===== src/rtl/inst_fetch_queue.sv =====
// inst_fetch_queue: pipelined instruction fetch with in-order response tracking, a DEPTH-entry
// decode queue and redirect flush that drops stale responses.
// Optional feature macro IFQ_BYPASS_EN: a response landing on an empty head is forwarded to
// decode in the same cycle instead of waiting one cycle in the queue.
module inst_fetch_queue #(
    parameter int ADDR_W = 64,
    parameter int INST_W = 32,
    parameter int DEPTH = 4,
    parameter logic [ADDR_W-1:0] RESET_PC = '0
) (
    input  logic              clk,
    input  logic              rst,
    input  logic              redirect_valid,
    input  logic [ADDR_W-1:0] redirect_pc,
    output logic [ADDR_W-1:0] inst_mem_addr,
    output logic              inst_addr_valid,
    input  logic              inst_mem_ready,
    input  logic              inst_mem_valid,
    input  logic [INST_W-1:0] inst_mem_data,
    output logic              id_valid,
    input  logic              id_ready,
    output logic [ADDR_W-1:0] id_pc,
    output logic [INST_W-1:0] id_inst
);
    localparam int PW = $clog2(DEPTH);
    localparam int CW = PW + 1;
    localparam logic [CW-1:0] FULL = CW'(DEPTH);

    logic [ADDR_W-1:0] fetch_pc;
    logic [ADDR_W-1:0] pc_q [DEPTH];
    logic [INST_W-1:0] inst_q [DEPTH];
    logic [DEPTH-1:0] filled;
    logic [PW-1:0] alloc_ptr, fill_ptr, rd_ptr;
    logic [CW-1:0] used, inflight, drop_cnt;
    logic accept, resp, resp_keep, pop, bypass;

    assign inst_mem_addr = fetch_pc;
    assign id_pc = pc_q[rd_ptr];

    // Handshake decode: issue gating, response classification and head presentation.
    always_comb begin
        resp = inst_mem_valid && (inflight != '0);
        resp_keep = resp && (drop_cnt == '0);
`ifdef IFQ_BYPASS_EN
        bypass = resp_keep && !filled[rd_ptr] && (fill_ptr == rd_ptr);
`else
        bypass = 1'b0;
`endif
        inst_addr_valid = !rst && !redirect_valid && (used < FULL) && (inflight < FULL);
        accept = inst_addr_valid && inst_mem_ready;
        id_valid = filled[rd_ptr] || bypass;
        id_inst = bypass ? inst_mem_data : inst_q[rd_ptr];
        pop = id_valid && id_ready && !redirect_valid;
    end

    // Queue, pointer and counter state; redirect flushes everything and marks in-flight data stale.
    always_ff @(posedge clk or posedge rst) begin
        if (rst) begin
            fetch_pc <= RESET_PC;
            alloc_ptr <= '0;
            fill_ptr <= '0;
            rd_ptr <= '0;
            used <= '0;
            inflight <= '0;
            drop_cnt <= '0;
            filled <= '0;
            for (int i = 0; i < DEPTH; i++) begin
                pc_q[i] <= '0;
                inst_q[i] <= '0;
            end
        end else if (redirect_valid) begin
            fetch_pc <= redirect_pc & ~ADDR_W'(3);
            alloc_ptr <= '0;
            fill_ptr <= '0;
            rd_ptr <= '0;
            used <= '0;
            filled <= '0;
            inflight <= inflight - CW'(resp);
            drop_cnt <= inflight - CW'(resp);
        end else begin
            if (accept) begin
                pc_q[alloc_ptr] <= fetch_pc;
                alloc_ptr <= alloc_ptr + PW'(1);
                fetch_pc <= fetch_pc + ADDR_W'(4);
            end
            if (resp_keep) begin
                inst_q[fill_ptr] <= inst_mem_data;
                fill_ptr <= fill_ptr + PW'(1);
                if (!(bypass && pop))
                    filled[fill_ptr] <= 1'b1;
            end
            if (pop) begin
                filled[rd_ptr] <= 1'b0;
                rd_ptr <= rd_ptr + PW'(1);
            end
            if (resp && (drop_cnt != '0))
                drop_cnt <= drop_cnt - CW'(1);
            used <= used + CW'(accept) - CW'(pop);
            inflight <= inflight + CW'(accept) - CW'(resp);
        end
    end

    // A response with nothing outstanding is a memory protocol violation.
    assert property (@(posedge clk) disable iff (rst) inst_mem_valid |-> (inflight != '0));

endmodule


===== config.mk =====
export PLATFORM = asap7
export DESIGN_NAME = inst_fetch_queue
export DESIGN_NICKNAME = d
export VERILOG_FILES = /design/src/rtl/inst_fetch_queue.sv
export SDC_FILE = /design/constraint.sdc
export NUM_CORES = 1
export LEC_CHECK = 0
export ABC_AREA = 1
export BUFFER_PORTS_ARGS = -buffer_cell BUFx2_ASAP7_75t_R
export CAP_MARGIN = 30
export CORE_UTILIZATION = 65
export CORNER = BC
export CTS_CLUSTER_DIAMETER = 20
export DETAILED_ROUTE_END_ITERATION = 8
export PLACE_DENSITY = 0.88
export SLEW_MARGIN = 20
export SYNTH_ARGS = -nofsm -noshare
export SYNTH_HDL_FRONTEND = slang
export SYNTH_SLANG_ARGS = --single-unit
export TNS_END_PERCENT = 1

===== constraint.sdc =====
# times in ps, capacitances in fF
create_clock -name clk -period 3050 [get_ports clk]
set_input_delay 610 -clock clk [delete_from_list [all_inputs] [get_ports clk]]
set_output_delay 610 -clock clk [all_outputs]
set_load 2 [all_outputs]

* After elaboration in Yosys (flattened, before gate mapping)
Cells that the tools add are included.
** Storage, ports and cells
- Register bits :: 467
- Bits of input ports :: 102
- Output and inout port bits :: 162
- Logic and storage cells :: 102
** Cells by class
- $add $sub $neg :: 10
- $lt $le $gt $ge :: 11
- Muxes and demuxes :: 34
- Bitwise logic cells :: 7
- Reduce and logical (&&, ||, !) cells :: 24
** Operators by type and width (count)
- 64-bit two-way mux :: 5
- 256-bit bitwise mux :: 1
- 64-bit binary-select mux with 2-bit select :: 1
- 128-bit bitwise mux :: 1
- 64-bit demux with 2-bit select :: 1
- 32-bit two-way mux :: 3
- 64-bit by 3-bit adder with 64-bit output (second input constant) :: 1
- 32-bit binary-select mux with 2-bit select :: 1
- 32-bit demux with 2-bit select :: 1
- 4-bit two-way mux :: 4
- 1-bit logical AND :: 13
- 2-bit two-way mux :: 6
- 3-bit two-way mux :: 4
- 3-bit >= comparator (second input constant) :: 3
- 2-bit inverter with 3-bit output :: 3
- 3-bit by 1-bit subtractor with 3-bit output :: 3
- 2-bit nonzero test :: 4
- 2-bit by 1-bit adder with 2-bit output (second input constant) :: 3
- 3-bit by 1-bit adder with 3-bit output :: 2
- 2-bit by 3-bit less-than comparator with 1-bit output (second input constant) :: 2
- 3-bit by 1-bit less-than comparator with 1-bit output (second input constant) :: 2
- 3-bit less-than comparator (second input constant) :: 2
- 3-bit nonzero test :: 2
- 4-bit bitwise AND :: 1
- 11 further kinds :: 17

* Logic depth before layout (Yosys ltp)
Gate-level depths: netlist of the first run.
- Depth in word-level cells :: 10
- Mapped depth :: 11
- Depth with buffers taken out :: 10

* Worst setup path before layout of the first run
No wires, ideal clock.
- Path kind :: input port to output port
- Start point :: in rst
- End point :: out inst_addr_valid
- Arrival :: 1761.5 ps
- Data required time :: 2440.0 ps
- Path slack :: 678.5 ps
- Stages :: 3
- Buffers on the path :: 1
- Cell sequence :: INVx1 AND4x1 BUFx3
** On the way
- Cells in the longest elaborated chain, start to end :: 4
** RTL lines
- start, declared :: line 12 : input logic rst,
- 1-bit zero test (no line)
- 1-bit logical AND (3 in series) :: line 49 : inst_addr_valid = !rst && !redirect_valid && (used < FULL) && (inflight < FULL);
- end, declared :: line 16 : output logic inst_addr_valid,
Every way passes these cells.

* Final worst setup path of the first run
Same ends and word-level chain as after synthesis.

==> results of run 1 <==
-- placed cells by master (no fill, tap or decap), types with 2 or more instances in the layout --
| cell type | instances |
|---|---|
| AO21x1 | 335 |
| BUFx2 | 261 |
| BUFx12 | 3 |
| BUFx16f | 31 |
| FAx1 | 2 |
| NAND2x1 | 180 |
| AOI22x1 | 57 |
| OAI21x1 | 143 |
| OR5x2 | 2 |
| DFFASRHQNx1 | 457 |
| AND2x2 | 31 |
| AO221x1 | 100 |
| AOI21x1 | 6 |
| BUFx3 | 11 |
| INVx1 | 510 |
| TIEHIx1 | 457 |
| TIELOx1 | 4 |
| XOR2x2 | 25 |
| NOR2x1 | 445 |
| AND4x1 | 3 |
| INVx4 | 2 |
| NOR3x1 | 6 |
| OA21x2 | 5 |
| AO22x1 | 95 |
| AOI221x1 | 2 |
| INVx5 | 2 |
| AND3x1 | 6 |
| BUFx8 | 7 |
| BUFx6f | 7 |
| NOR2x2 | 9 |
| NAND2x2 | 9 |
| INVx3 | 4 |
| OR2x2 | 6 |
| OAI22x1 | 2 |
| NAND3x1 | 4 |
-- kinds of logic after synthesis --
| family | Yosys count | share of synthesized area |
|---|---|---|
| xor gates and xnor gates | 26 | 0.0115 |
| AOI/OAI and AO/OA | 746 | 0.230 |
| and+or+nand+nor | 701 | 0.174 |
| buffers and inverters | 720 | 0.106 |
| adders and majority gates | 3 | 0.00149 |
| DFF | 457 | 0.477 |
| other | 2 | 0.000241 |
-- final timing paths --
check / from / endpoint / cells past startpoint
max in group asynchronous: rst / pc_q[107] / 6
max reg2reg: rd_ptr[0] / used[2] / 11
min: drop_cnt[1] / drop_cnt[1] / 1
max: rst / inst_addr_valid / 4
min reg2reg: drop_cnt[1] / drop_cnt[1] / 1
min in group asynchronous: rst / inst_q[5] / 2
-- where the power goes --
part           total, uW  internal (uW)  switching (uW)  leakage (uW)
clock                167           86.6            79.9       0.00969
combinational        228            102             126         0.118
sequential           268            237            31.6        0.0482
-- metal layers --
layer | routed length (um) | up-vias | part of all wire | GRT usage
M7 | 0 | - | 0 | 0
M6 | 0 | 0 | 0 | 0
M5 | 229 | 0 | 0.029 | 0.0252
M4 | 1210 | 213 | 0.15 | 0.0294
M3 | 4110 | 2213 | 0.52 | 0.315
M2 | 2390 | 13908 | 0.30 | 0.339
M1 | - | 9052 | - | -
-- state kept, by name, summed over array words and instances, names as in the netlist, 3 cells and up --
signal,flops
filled,4
used,3
pc_q,248
inflight,3
inst_q,128
drop_cnt,3
inst_mem_addr,62
-- final cells by class --
cell class / instances / area [um2] / share of cell area
clock inverters: 7 / 0.729 / 0.00180
tie cells: 461 / 20.2 / 0.0496
repair buffers: 285 / 23.9 / 0.0588
well taps: 174 / 5.07 / 0.0125
clock buffers: 36 / 9.27 / 0.0228
flip-flops and latches: 457 / 173 / 0.427
inverters: 512 / 22.5 / 0.0553
multi-input cells: 1476 / 151 / 0.373
-- worst register-to-register path: stages, from the launching register on --
cell	delay, ps
DFFASRHQNx1	64
INVx1	27
NOR2x2	46
BUFx3	55
AOI22x1	64
AOI21x1	23
XOR2x2	34
NOR2x1	11
FAx1	20
XOR2x2	25
AOI21x1	9
OA21x2	18
-- per-stage QoR --
| stage | hold WS [ps] | total power (uW) |
|---|---|---|
| 2_1_floorplan | 39.4 | 446 |
| 3_3_place_gp | 40.8 | 493 |
| 3_5_place_dp | 42.4 | 498 |
| 4_1_cts | 42.8 | 662 |
| 5_1_grt | 44.1 | 681 |
| 6_report | 43.6 | 663 |
==> metrics, run 1 <==
Critical-path top delay cell AND4x1; crit path buf inv count 3; DR vias 25386; #FFs+latches synth 457; Final nets 3321; Post-CTS Setup Inserts 0; Worst VDD drop 0.000727 V; Die Area 657 um2; Chip Height 25.6 um; power density over the cells 1630 nW/um2; Final Hold Fails 0; delay-heaviest family, CP buffers and inverters; DP Worst Slack 1691 ps; # IOs 264; critical path type in2out; total grt overflow 0; DP HPWL 5.31 mm; Synth area leaders DFFASRHQNx1 48%, NOR2x1 11%, AO21x1 8.1%; PortBufs 257; clock skew 11.6 ps; most used cell, CP BUFx2; ys async rst share 1.00; CTS Hold Buffers Added 0; final core occ 0.733; crit end category primary output; share of layout cells above drive strength 1 0.130; fin crit period 1366 ps; CTS tree built; Top FF cell, synth DFFASRHQNx1; Non-Filler Instances 3408; CP max stage delay 51 ps; RSZ-0062 raised after global routing false; min-delay worst type reg2reg; P&R area growth vs syn 11.9%; initial core utilization 0.655; Worst-path clk slew 13 ps; Remaining DRCs 0; count leader, synth INVx1; sequential element share of the synthesized area 0.477; Final Slew Violations 0; DP Area 395 um2; Row Count 87; final setup vio count 0; CTS Buffer Depth 3; Post-Syn Area 363 um2; Yosys warnings 1; Worst-Margin Slew 264 ps; CTS buffer count 24; drt pass-1 iters 4; Design Area, Final 406 um2; post-synthesis cell count 2655; Placed Instances 3361; most common library cells after synthesis 511 x INVx1, 457 x DFFASRHQNx1, 447 x NOR2x1; area fraction of the dominant cell type after synthesis 0.477; first-pass GRT wire length 12.3 mm; Final WS setup 1684 ps; status completed; syn avg cell area 0.137 um2; die width 25.6 um; Filler Cell Count 2630; Critical Path AT 756 ps; wire per inst 2.33 um; CTS root buffer BUFx8; worst skew pair latency 77 ps; post-cts sizing count 0; Setup TNS 0 ps; Synth area leader DFFASRHQNx1; Num Clock Sinks 457; Slew headroom 0.174; Distinct cells, synth 34; Worst Setup Start Kind input port; H-Tree Depth 1; FF-to-FF setup slack 2636 ps; GR Util All Layers 0.145; routed wire length 7.95 mm; Req. time, crit path 2440 ps; largest net degree at the start of global routing 122; Avg Vias per Cell 7.45; antenna cell count 0; first-iteration detailed-routing DRC count 775; final period utilization 0.448; worst path cell trace BUFx2 -> INVx3 -> AND4x1 -> BUFx2; vias in the first global route 23522; DRT antenna net count 0; Leak 0.176 uW; max-cap check violation count 0; Placer Congestion 0.596; Core Box Area 554 um2; maximum clock rate 732 MHz; Crit Path Max Fanout 51
No activity file was read; power rests on OpenSTA's default activity.
==> run 2, diff against run 1 <==
--- a/config.mk
+++ b/config.mk
@@ -8,11 +8,11 @@
 export ABC_AREA = 1
 export BUFFER_PORTS_ARGS = -buffer_cell BUFx2_ASAP7_75t_R
 export CAP_MARGIN = 30
-export CORE_UTILIZATION = 65
+export CORE_UTILIZATION = 60
 export CORNER = BC
 export CTS_CLUSTER_DIAMETER = 20
 export DETAILED_ROUTE_END_ITERATION = 8
-export PLACE_DENSITY = 0.88
+export PLACE_DENSITY = 0.82
 export SLEW_MARGIN = 20
 export SYNTH_ARGS = -nofsm -noshare
 export SYNTH_HDL_FRONTEND = slang
==> constraint.sdc (replaced) <==
# times in ps, capacitances in fF
create_clock -name clk -period 1310 [get_ports clk]
set_input_delay 262 -clock clk [delete_from_list [all_inputs] [get_ports clk]]
set_output_delay 262 -clock clk [all_outputs]
set_load 2 [all_outputs]
==> metrics, run 2 (synthesis gave the netlist of run 1 again) <==
Post-CTS Setup Inserts 0 (unchanged); Placer Congestion 0.627 (was 0.596); Req. time, crit path 1048 ps (was 2440 ps); Placed Instances 3369 (was 3361); Die Area 707 um2 (was 657 um2); CP max stage delay 57 ps (was 51 ps); DP Worst Slack 587 ps (was 1691 ps); initial core utilization 0.608 (was 0.655); drt pass-1 iters 4 (unchanged); Row Count 90 (was 87); crit path buf inv count 3 (unchanged); most used cell, CP BUFx2 (unchanged); final core occ 0.682 (was 0.733); area occupied by multi-input gates 151 um2 (unchanged); Reg area 173 um2 (unchanged); most frequent cells in the layout 510 x INVx1, 457 x DFFASRHQNx1, 457 x TIEHIx1 (unchanged); Seq pwr share 0.404 (was 0.405); final period utilization 0.552; sw power 556 uW (was 237 uW); maximum clock rate 1380 MHz; DP Area 395 um2 (about the same); first-iteration detailed-routing DRC count 770 (was 775); post-cts sizing count 0 (unchanged); Comb pwr share 0.343 (was 0.344); clock skew 8.93 ps (was 11.6 ps); routed wire length 8.00 mm (was 7.95 mm); worst skew pair latency 76 ps (was 77 ps); Remaining DRCs 0 (unchanged); P&R area growth vs syn 12.1% (was 11.9%); min-delay worst type reg2reg (unchanged); worst path cell trace BUFx2 -> INVx4 -> AND4x1 -> BUFx2 (was BUFx2 -> INVx3 -> AND4x1 -> BUFx2); final setup vio count 0 (unchanged); # IOs 264 (unchanged); CTS root buffer BUFx8 (unchanged); Worst-path clk slew 14 ps (was 13 ps); CTS Hold Buffers Added 0 (unchanged); Final WS setup 587 ps (was 1684 ps); critical path type in2out (unchanged); first-pass GRT wire length 12.4 mm (was 12.3 mm); Final Hold Fails 0 (unchanged); vias in the first global route 23315 (was 23522); number of flip-flops in the largest register 248 (unchanged); share of layout cells above drive strength 1 0.130 (about the same); wire per inst 2.34 um (was 2.33 um); DRT antenna net count 0 (unchanged); GR Util All Layers 0.135 (was 0.145); Final Slew Violations 0 (unchanged); Clk pwr share 0.253 (was 0.251); total grt overflow 0 (unchanged); PortBufs 257 (unchanged); fin crit period 723 ps; Worst-Margin Slew 256 ps (was 264 ps); power density over the cells 3790 nW/um2 (was 1630 nW/um2); die width 26.6 um (was 25.6 um); Non-Filler Instances 3417 (was 3408); Num Clock Sinks 457 (unchanged); Critical Path AT 461 ps (was 756 ps); Design Area, Final 407 um2 (was 406 um2); Core Box Area 597 um2 (was 554 um2); H-Tree Depth 1 (unchanged); DP HPWL 5.44 mm (was 5.31 mm); Setup TNS 0 ps (unchanged); Chip Height 26.6 um (was 25.6 um); Crit Path Max Fanout 49 (was 51); crit end category primary output (unchanged); delay-heaviest family, CP buffers and inverters (unchanged); CTS buffer count 24 (unchanged); Final nets 3323 (was 3321); Avg Vias per Cell 7.39 (was 7.45); antenna cell count 0 (unchanged); Filler Cell Count 3061 (was 2630); Slew headroom 0.199 (was 0.174); Worst VDD drop 0.00133 V (was 0.000727 V); most common cell after layout, fill and taps aside INVx1 (unchanged); CTS tree built (unchanged); Top reg by flops pc_q (unchanged); Critical-path top delay cell BUFx2 (was AND4x1); max-cap check violation count 0 (unchanged); switching portion of total power 0.360 (was 0.358); RSZ-0062 raised after global routing false (unchanged); Worst Setup Start Kind input port (unchanged); DR vias 25260 (was 25386); Leak 0.176 uW (about the same); Internal 989 uW (was 425 uW); largest net degree at the start of global routing 125 (was 122); CTS Buffer Depth 3 (unchanged); status completed (unchanged)
==> run 2: changes by cell type in the layout (fill, tap and decap cells not counted), moves of 2 or more <==
cell,previous run,this run
INVx4,2,4
BUFx3,11,14
BUFx8,7,4
BUFx2,261,258
CKINVDCx5p33,0,3
BUFx12,3,7
==> run 2: per-stage QoR <==
| stage | power [uW] | hold slack (ps) |
|---|---|---|
| after detailed placement | 1160 | 42.3 |
| after global placement | 1150 | 40.6 |
| after floorplan | 1030 | 39.4 |
| after CTS | 1540 | 42.6 |
| final | 1540 | 43.0 |
| after global routing | 1590 | 45.2 |
==> run 2: cell type report <==
class	count	area share
sequential	457	0.426
multi-input combinational	1476	0.372
timing repair buffer	287	0.0586
inverter	512	0.0553
tie	461	0.0495
clock buffer	32	0.0221
tap	180	0.0129
clock inverter	12	0.00430
==> run 2: per-layer routing <==
metal	global-route usage	wire length, um	up-vias
M1	-	-	9057
M2	0.321	2560	13985
M3	0.285	4030	2017
M4	0.0336	1200	201
M5	0.0206	211	0
M6	0	0	0
M7	0	0	-
==> run 2: power by group through the flow <==
stage	registers, uW	logic, uW	clock network, uW
2_1_floorplan	600	434	0
3_3_place_gp	632	518	0
3_5_place_dp	634	524	0
4_1_cts	624	528	393
5_1_grt	629	556	406
6_report	624	530	391
==> run 2: final timing paths <==
| check | from | slack (ps) | depth (start not counted) | end |
|---|---|---|---|---|
| min reg2reg | drop_cnt[1] | 43 | 1 | drop_cnt[1] |
| min | drop_cnt[1] | 43 | 1 | drop_cnt[1] |
| max reg2reg | used[2] | 917 | 7 | inst_mem_addr[27] |
| min in group asynchronous | rst | 193 | 2 | inst_q[105] |
| max | redirect_valid | 587 | 4 | inst_addr_valid |
| max in group asynchronous | rst | 839 | 6 | pc_q[50] |
==> run 3, diff against run 2 <==
--- a/config.mk
+++ b/config.mk
@@ -8,11 +8,11 @@
 export ABC_AREA = 1
 export BUFFER_PORTS_ARGS = -buffer_cell BUFx2_ASAP7_75t_R
 export CAP_MARGIN = 30
-export CORE_UTILIZATION = 60
+export CORE_UTILIZATION = 54
 export CORNER = BC
 export CTS_CLUSTER_DIAMETER = 20
 export DETAILED_ROUTE_END_ITERATION = 8
-export PLACE_DENSITY = 0.82
+export PLACE_DENSITY = 0.78
 export SLEW_MARGIN = 20
 export SYNTH_ARGS = -nofsm -noshare
 export SYNTH_HDL_FRONTEND = slang
==> constraint.sdc (replaced) <==
# times in ps, capacitances in fF
create_clock -name clk -period 630 [get_ports clk]
set_input_delay 126 -clock clk [delete_from_list [all_inputs] [get_ports clk]]
set_output_delay 126 -clock clk [all_outputs]
set_load 2 [all_outputs]
==> metrics, run 3 (synthesis gave the netlist of run 1 again) <==
antenna cell count 0 (unchanged); first-iteration detailed-routing DRC count 725 (was 770); post-cts sizing count 0 (unchanged); DP HPWL 5.71 mm (was 5.44 mm); Critical Path AT 367 ps (was 461 ps); max-cap check violation count 0 (unchanged); Req. time, crit path 504 ps (was 1048 ps); total grt overflow 0 (unchanged); Avg Vias per Cell 7.23 (was 7.39); fin crit period 493 ps; CTS Hold Buffers Added 0 (unchanged); Worst Setup Start Kind flop (was input port); Critical-path top delay cell NOR2x2 (was BUFx2); Final Slew Violations 0 (unchanged); most common cell after layout, fill and taps aside INVx1 (unchanged); Top reg by flops pc_q (unchanged); CTS root buffer BUFx8 (unchanged); crit end category primary output (unchanged); # IOs 264 (unchanged); wire per inst 2.36 um (was 2.34 um); Remaining DRCs 0 (unchanged); GR Layer Usage M2 0.298 (was 0.321); final core occ 0.617 (was 0.682); power density over the cells 7880 nW/um2 (was 3790 nW/um2); Row Count 95 (was 90); routed wire length 8.23 mm (was 8.00 mm); Chip Height 27.9 um (was 26.6 um); share of layout cells above drive strength 1 0.134 (was 0.130); Leak 0.178 uW (was 0.176 uW); CTS buffer count 24 (unchanged); initial core utilization 0.547 (was 0.608); final setup vio count 0 (unchanged); PortBufs 257 (unchanged); Setup TNS 0 ps (unchanged); vias in the first global route 23434 (was 23315); area occupied by multi-input gates 151 um2 (unchanged); Final WS setup 137 ps (was 587 ps); first-pass GRT wire length 12.6 mm (was 12.4 mm); Num Clock Sinks 457 (unchanged); clock skew 9.86 ps (was 8.93 ps); layer with the highest usage M2 (unchanged); Crit Path Max Fanout 58 (was 49); Worst-path clk slew 14 ps (about the same); delay-heaviest family, CP buffers and inverters (unchanged); Worst VDD drop 0.00348 V (was 0.00133 V); status completed (unchanged); GR Util M4 0.0353 (was 0.0336); FF-to-FF setup slack 296 ps (was 917 ps); GR Util All Layers 0.126 (was 0.135); final period utilization 0.783; Filler Cell Count 3418 (was 3061); H-Tree Depth 1 (unchanged); CP max stage delay 69 ps (was 57 ps); global-route M3 utilization 0.267 (was 0.285); Placer Congestion 0.592 (was 0.627); DP Worst Slack 179 ps (was 587 ps); maximum clock rate 2030 MHz; RSZ-0062 raised after global routing false (unchanged); largest net degree at the start of global routing 124 (was 125); most frequent cells in the layout 510 x INVx1, 457 x DFFASRHQNx1, 457 x TIEHIx1 (unchanged); Worst-Margin Slew 237 ps (was 256 ps); number of flip-flops in the largest register 248 (unchanged); Final Hold Fails 0 (unchanged); Core Box Area 663 um2 (was 597 um2); Reg area 173 um2 (unchanged); die width 27.9 um (was 26.6 um); CTS tree built (unchanged); crit path buf inv count 2 (was 3); Slew headroom 0.258 (was 0.199); worst path cell trace NOR2x2 -> BUFx3 -> AO22x1 -> AO221x1 -> BUFx2 (was BUFx2 -> INVx4 -> AND4x1 -> BUFx2); min-delay worst type reg2reg (unchanged); worst skew pair latency 77 ps (was 76 ps); DRT antenna net count 0 (unchanged); CTS Buffer Depth 3 (unchanged); P&R area growth vs syn 12.8% (was 12.1%); DR vias 25225 (was 25260); Post-CTS Setup Inserts 0 (unchanged); Die Area 780 um2 (was 707 um2); drt pass-1 iters 4 (unchanged); Final nets 3335 (was 3323); critical path type reg2out (was in2out)
## run 3: changes by cell type in the layout (fill, tap and decap cells not counted), moves of 2 or more
cell          delta
INVx3            -3
BUFx8            +5
BUFx2            +3
BUFx3            +9
CKINVDCx5p33     -2
BUFx6f           +5
INVx5            -2
BUFx12           -3
## run 3: worst register-to-register path, stage delays in order (launching register included)
cell and delay [ps]:
DFFASRHQNx1 66, NOR2x2 70, AOI22x1 36, AOI21x1 28, XOR2x2 35, NOR2x1 11, FAx1 20, XOR2x2 26
AOI21x1 10, OA21x2 19
## run 3: routing by layer
| layer | part of all wire | routed length, um |
|---|---|---|
| M2 | 0.33 | 2720 |
| M3 | 0.50 | 4150 |
| M4 | 0.14 | 1150 |
| M5 | 0.026 | 218 |
| M6 | 0.00024 | 2 |
| M7 | 0 | 0 |
## run 3: final cells by class
| type | instances | area share |
|---|---|---|
| clock buffers | 39 | 0.0241 |
| multi-input cells | 1476 | 0.369 |
| repair buffers | 299 | 0.0607 |
| tie cells | 461 | 0.0492 |
| flip-flops and latches | 457 | 0.423 |
| well taps | 238 | 0.0169 |
| clock inverters | 5 | 0.00167 |
| inverters | 512 | 0.0551 |
## run 3: final timing paths
kind | endpoint | startpoint | cells past startpoint
setup / recovery | id_inst[17] | rd_ptr[1] | 5
hold / removal | drop_cnt[1] | drop_cnt[1] | 1
setup reg to reg | used[2] | rd_ptr[1] | 9
hold reg to reg | drop_cnt[1] | drop_cnt[1] | 1
max in group asynchronous | inst_q[71] | rst | 4
min in group asynchronous | pc_q[245] | rst | 2
## run 3: stage by stage
stage          hold WS, ps  cell area (um2)  total power (uW)  instances
2_1_floorplan         39.4              383              2140       3114
3_3_place_gp          40.8              397              2400       3435
3_5_place_dp          41.0              398              2420       3441
4_1_cts               41.3              409              3230       3485
5_1_grt               42.2              410              3330       3487
6_report              41.9              410              3230       3487
## run 3: power by group
part / switching [uW] / leakage [uW] / internal, uW / total [uW]
Combinational: 611 / 0.120 / 491 / 1100
Clock: 385 / 0.0100 / 441 / 826
Sequential: 153 / 0.0482 / 1150 / 1300
Total: 1150 / 0.178 / 2080 / 3230
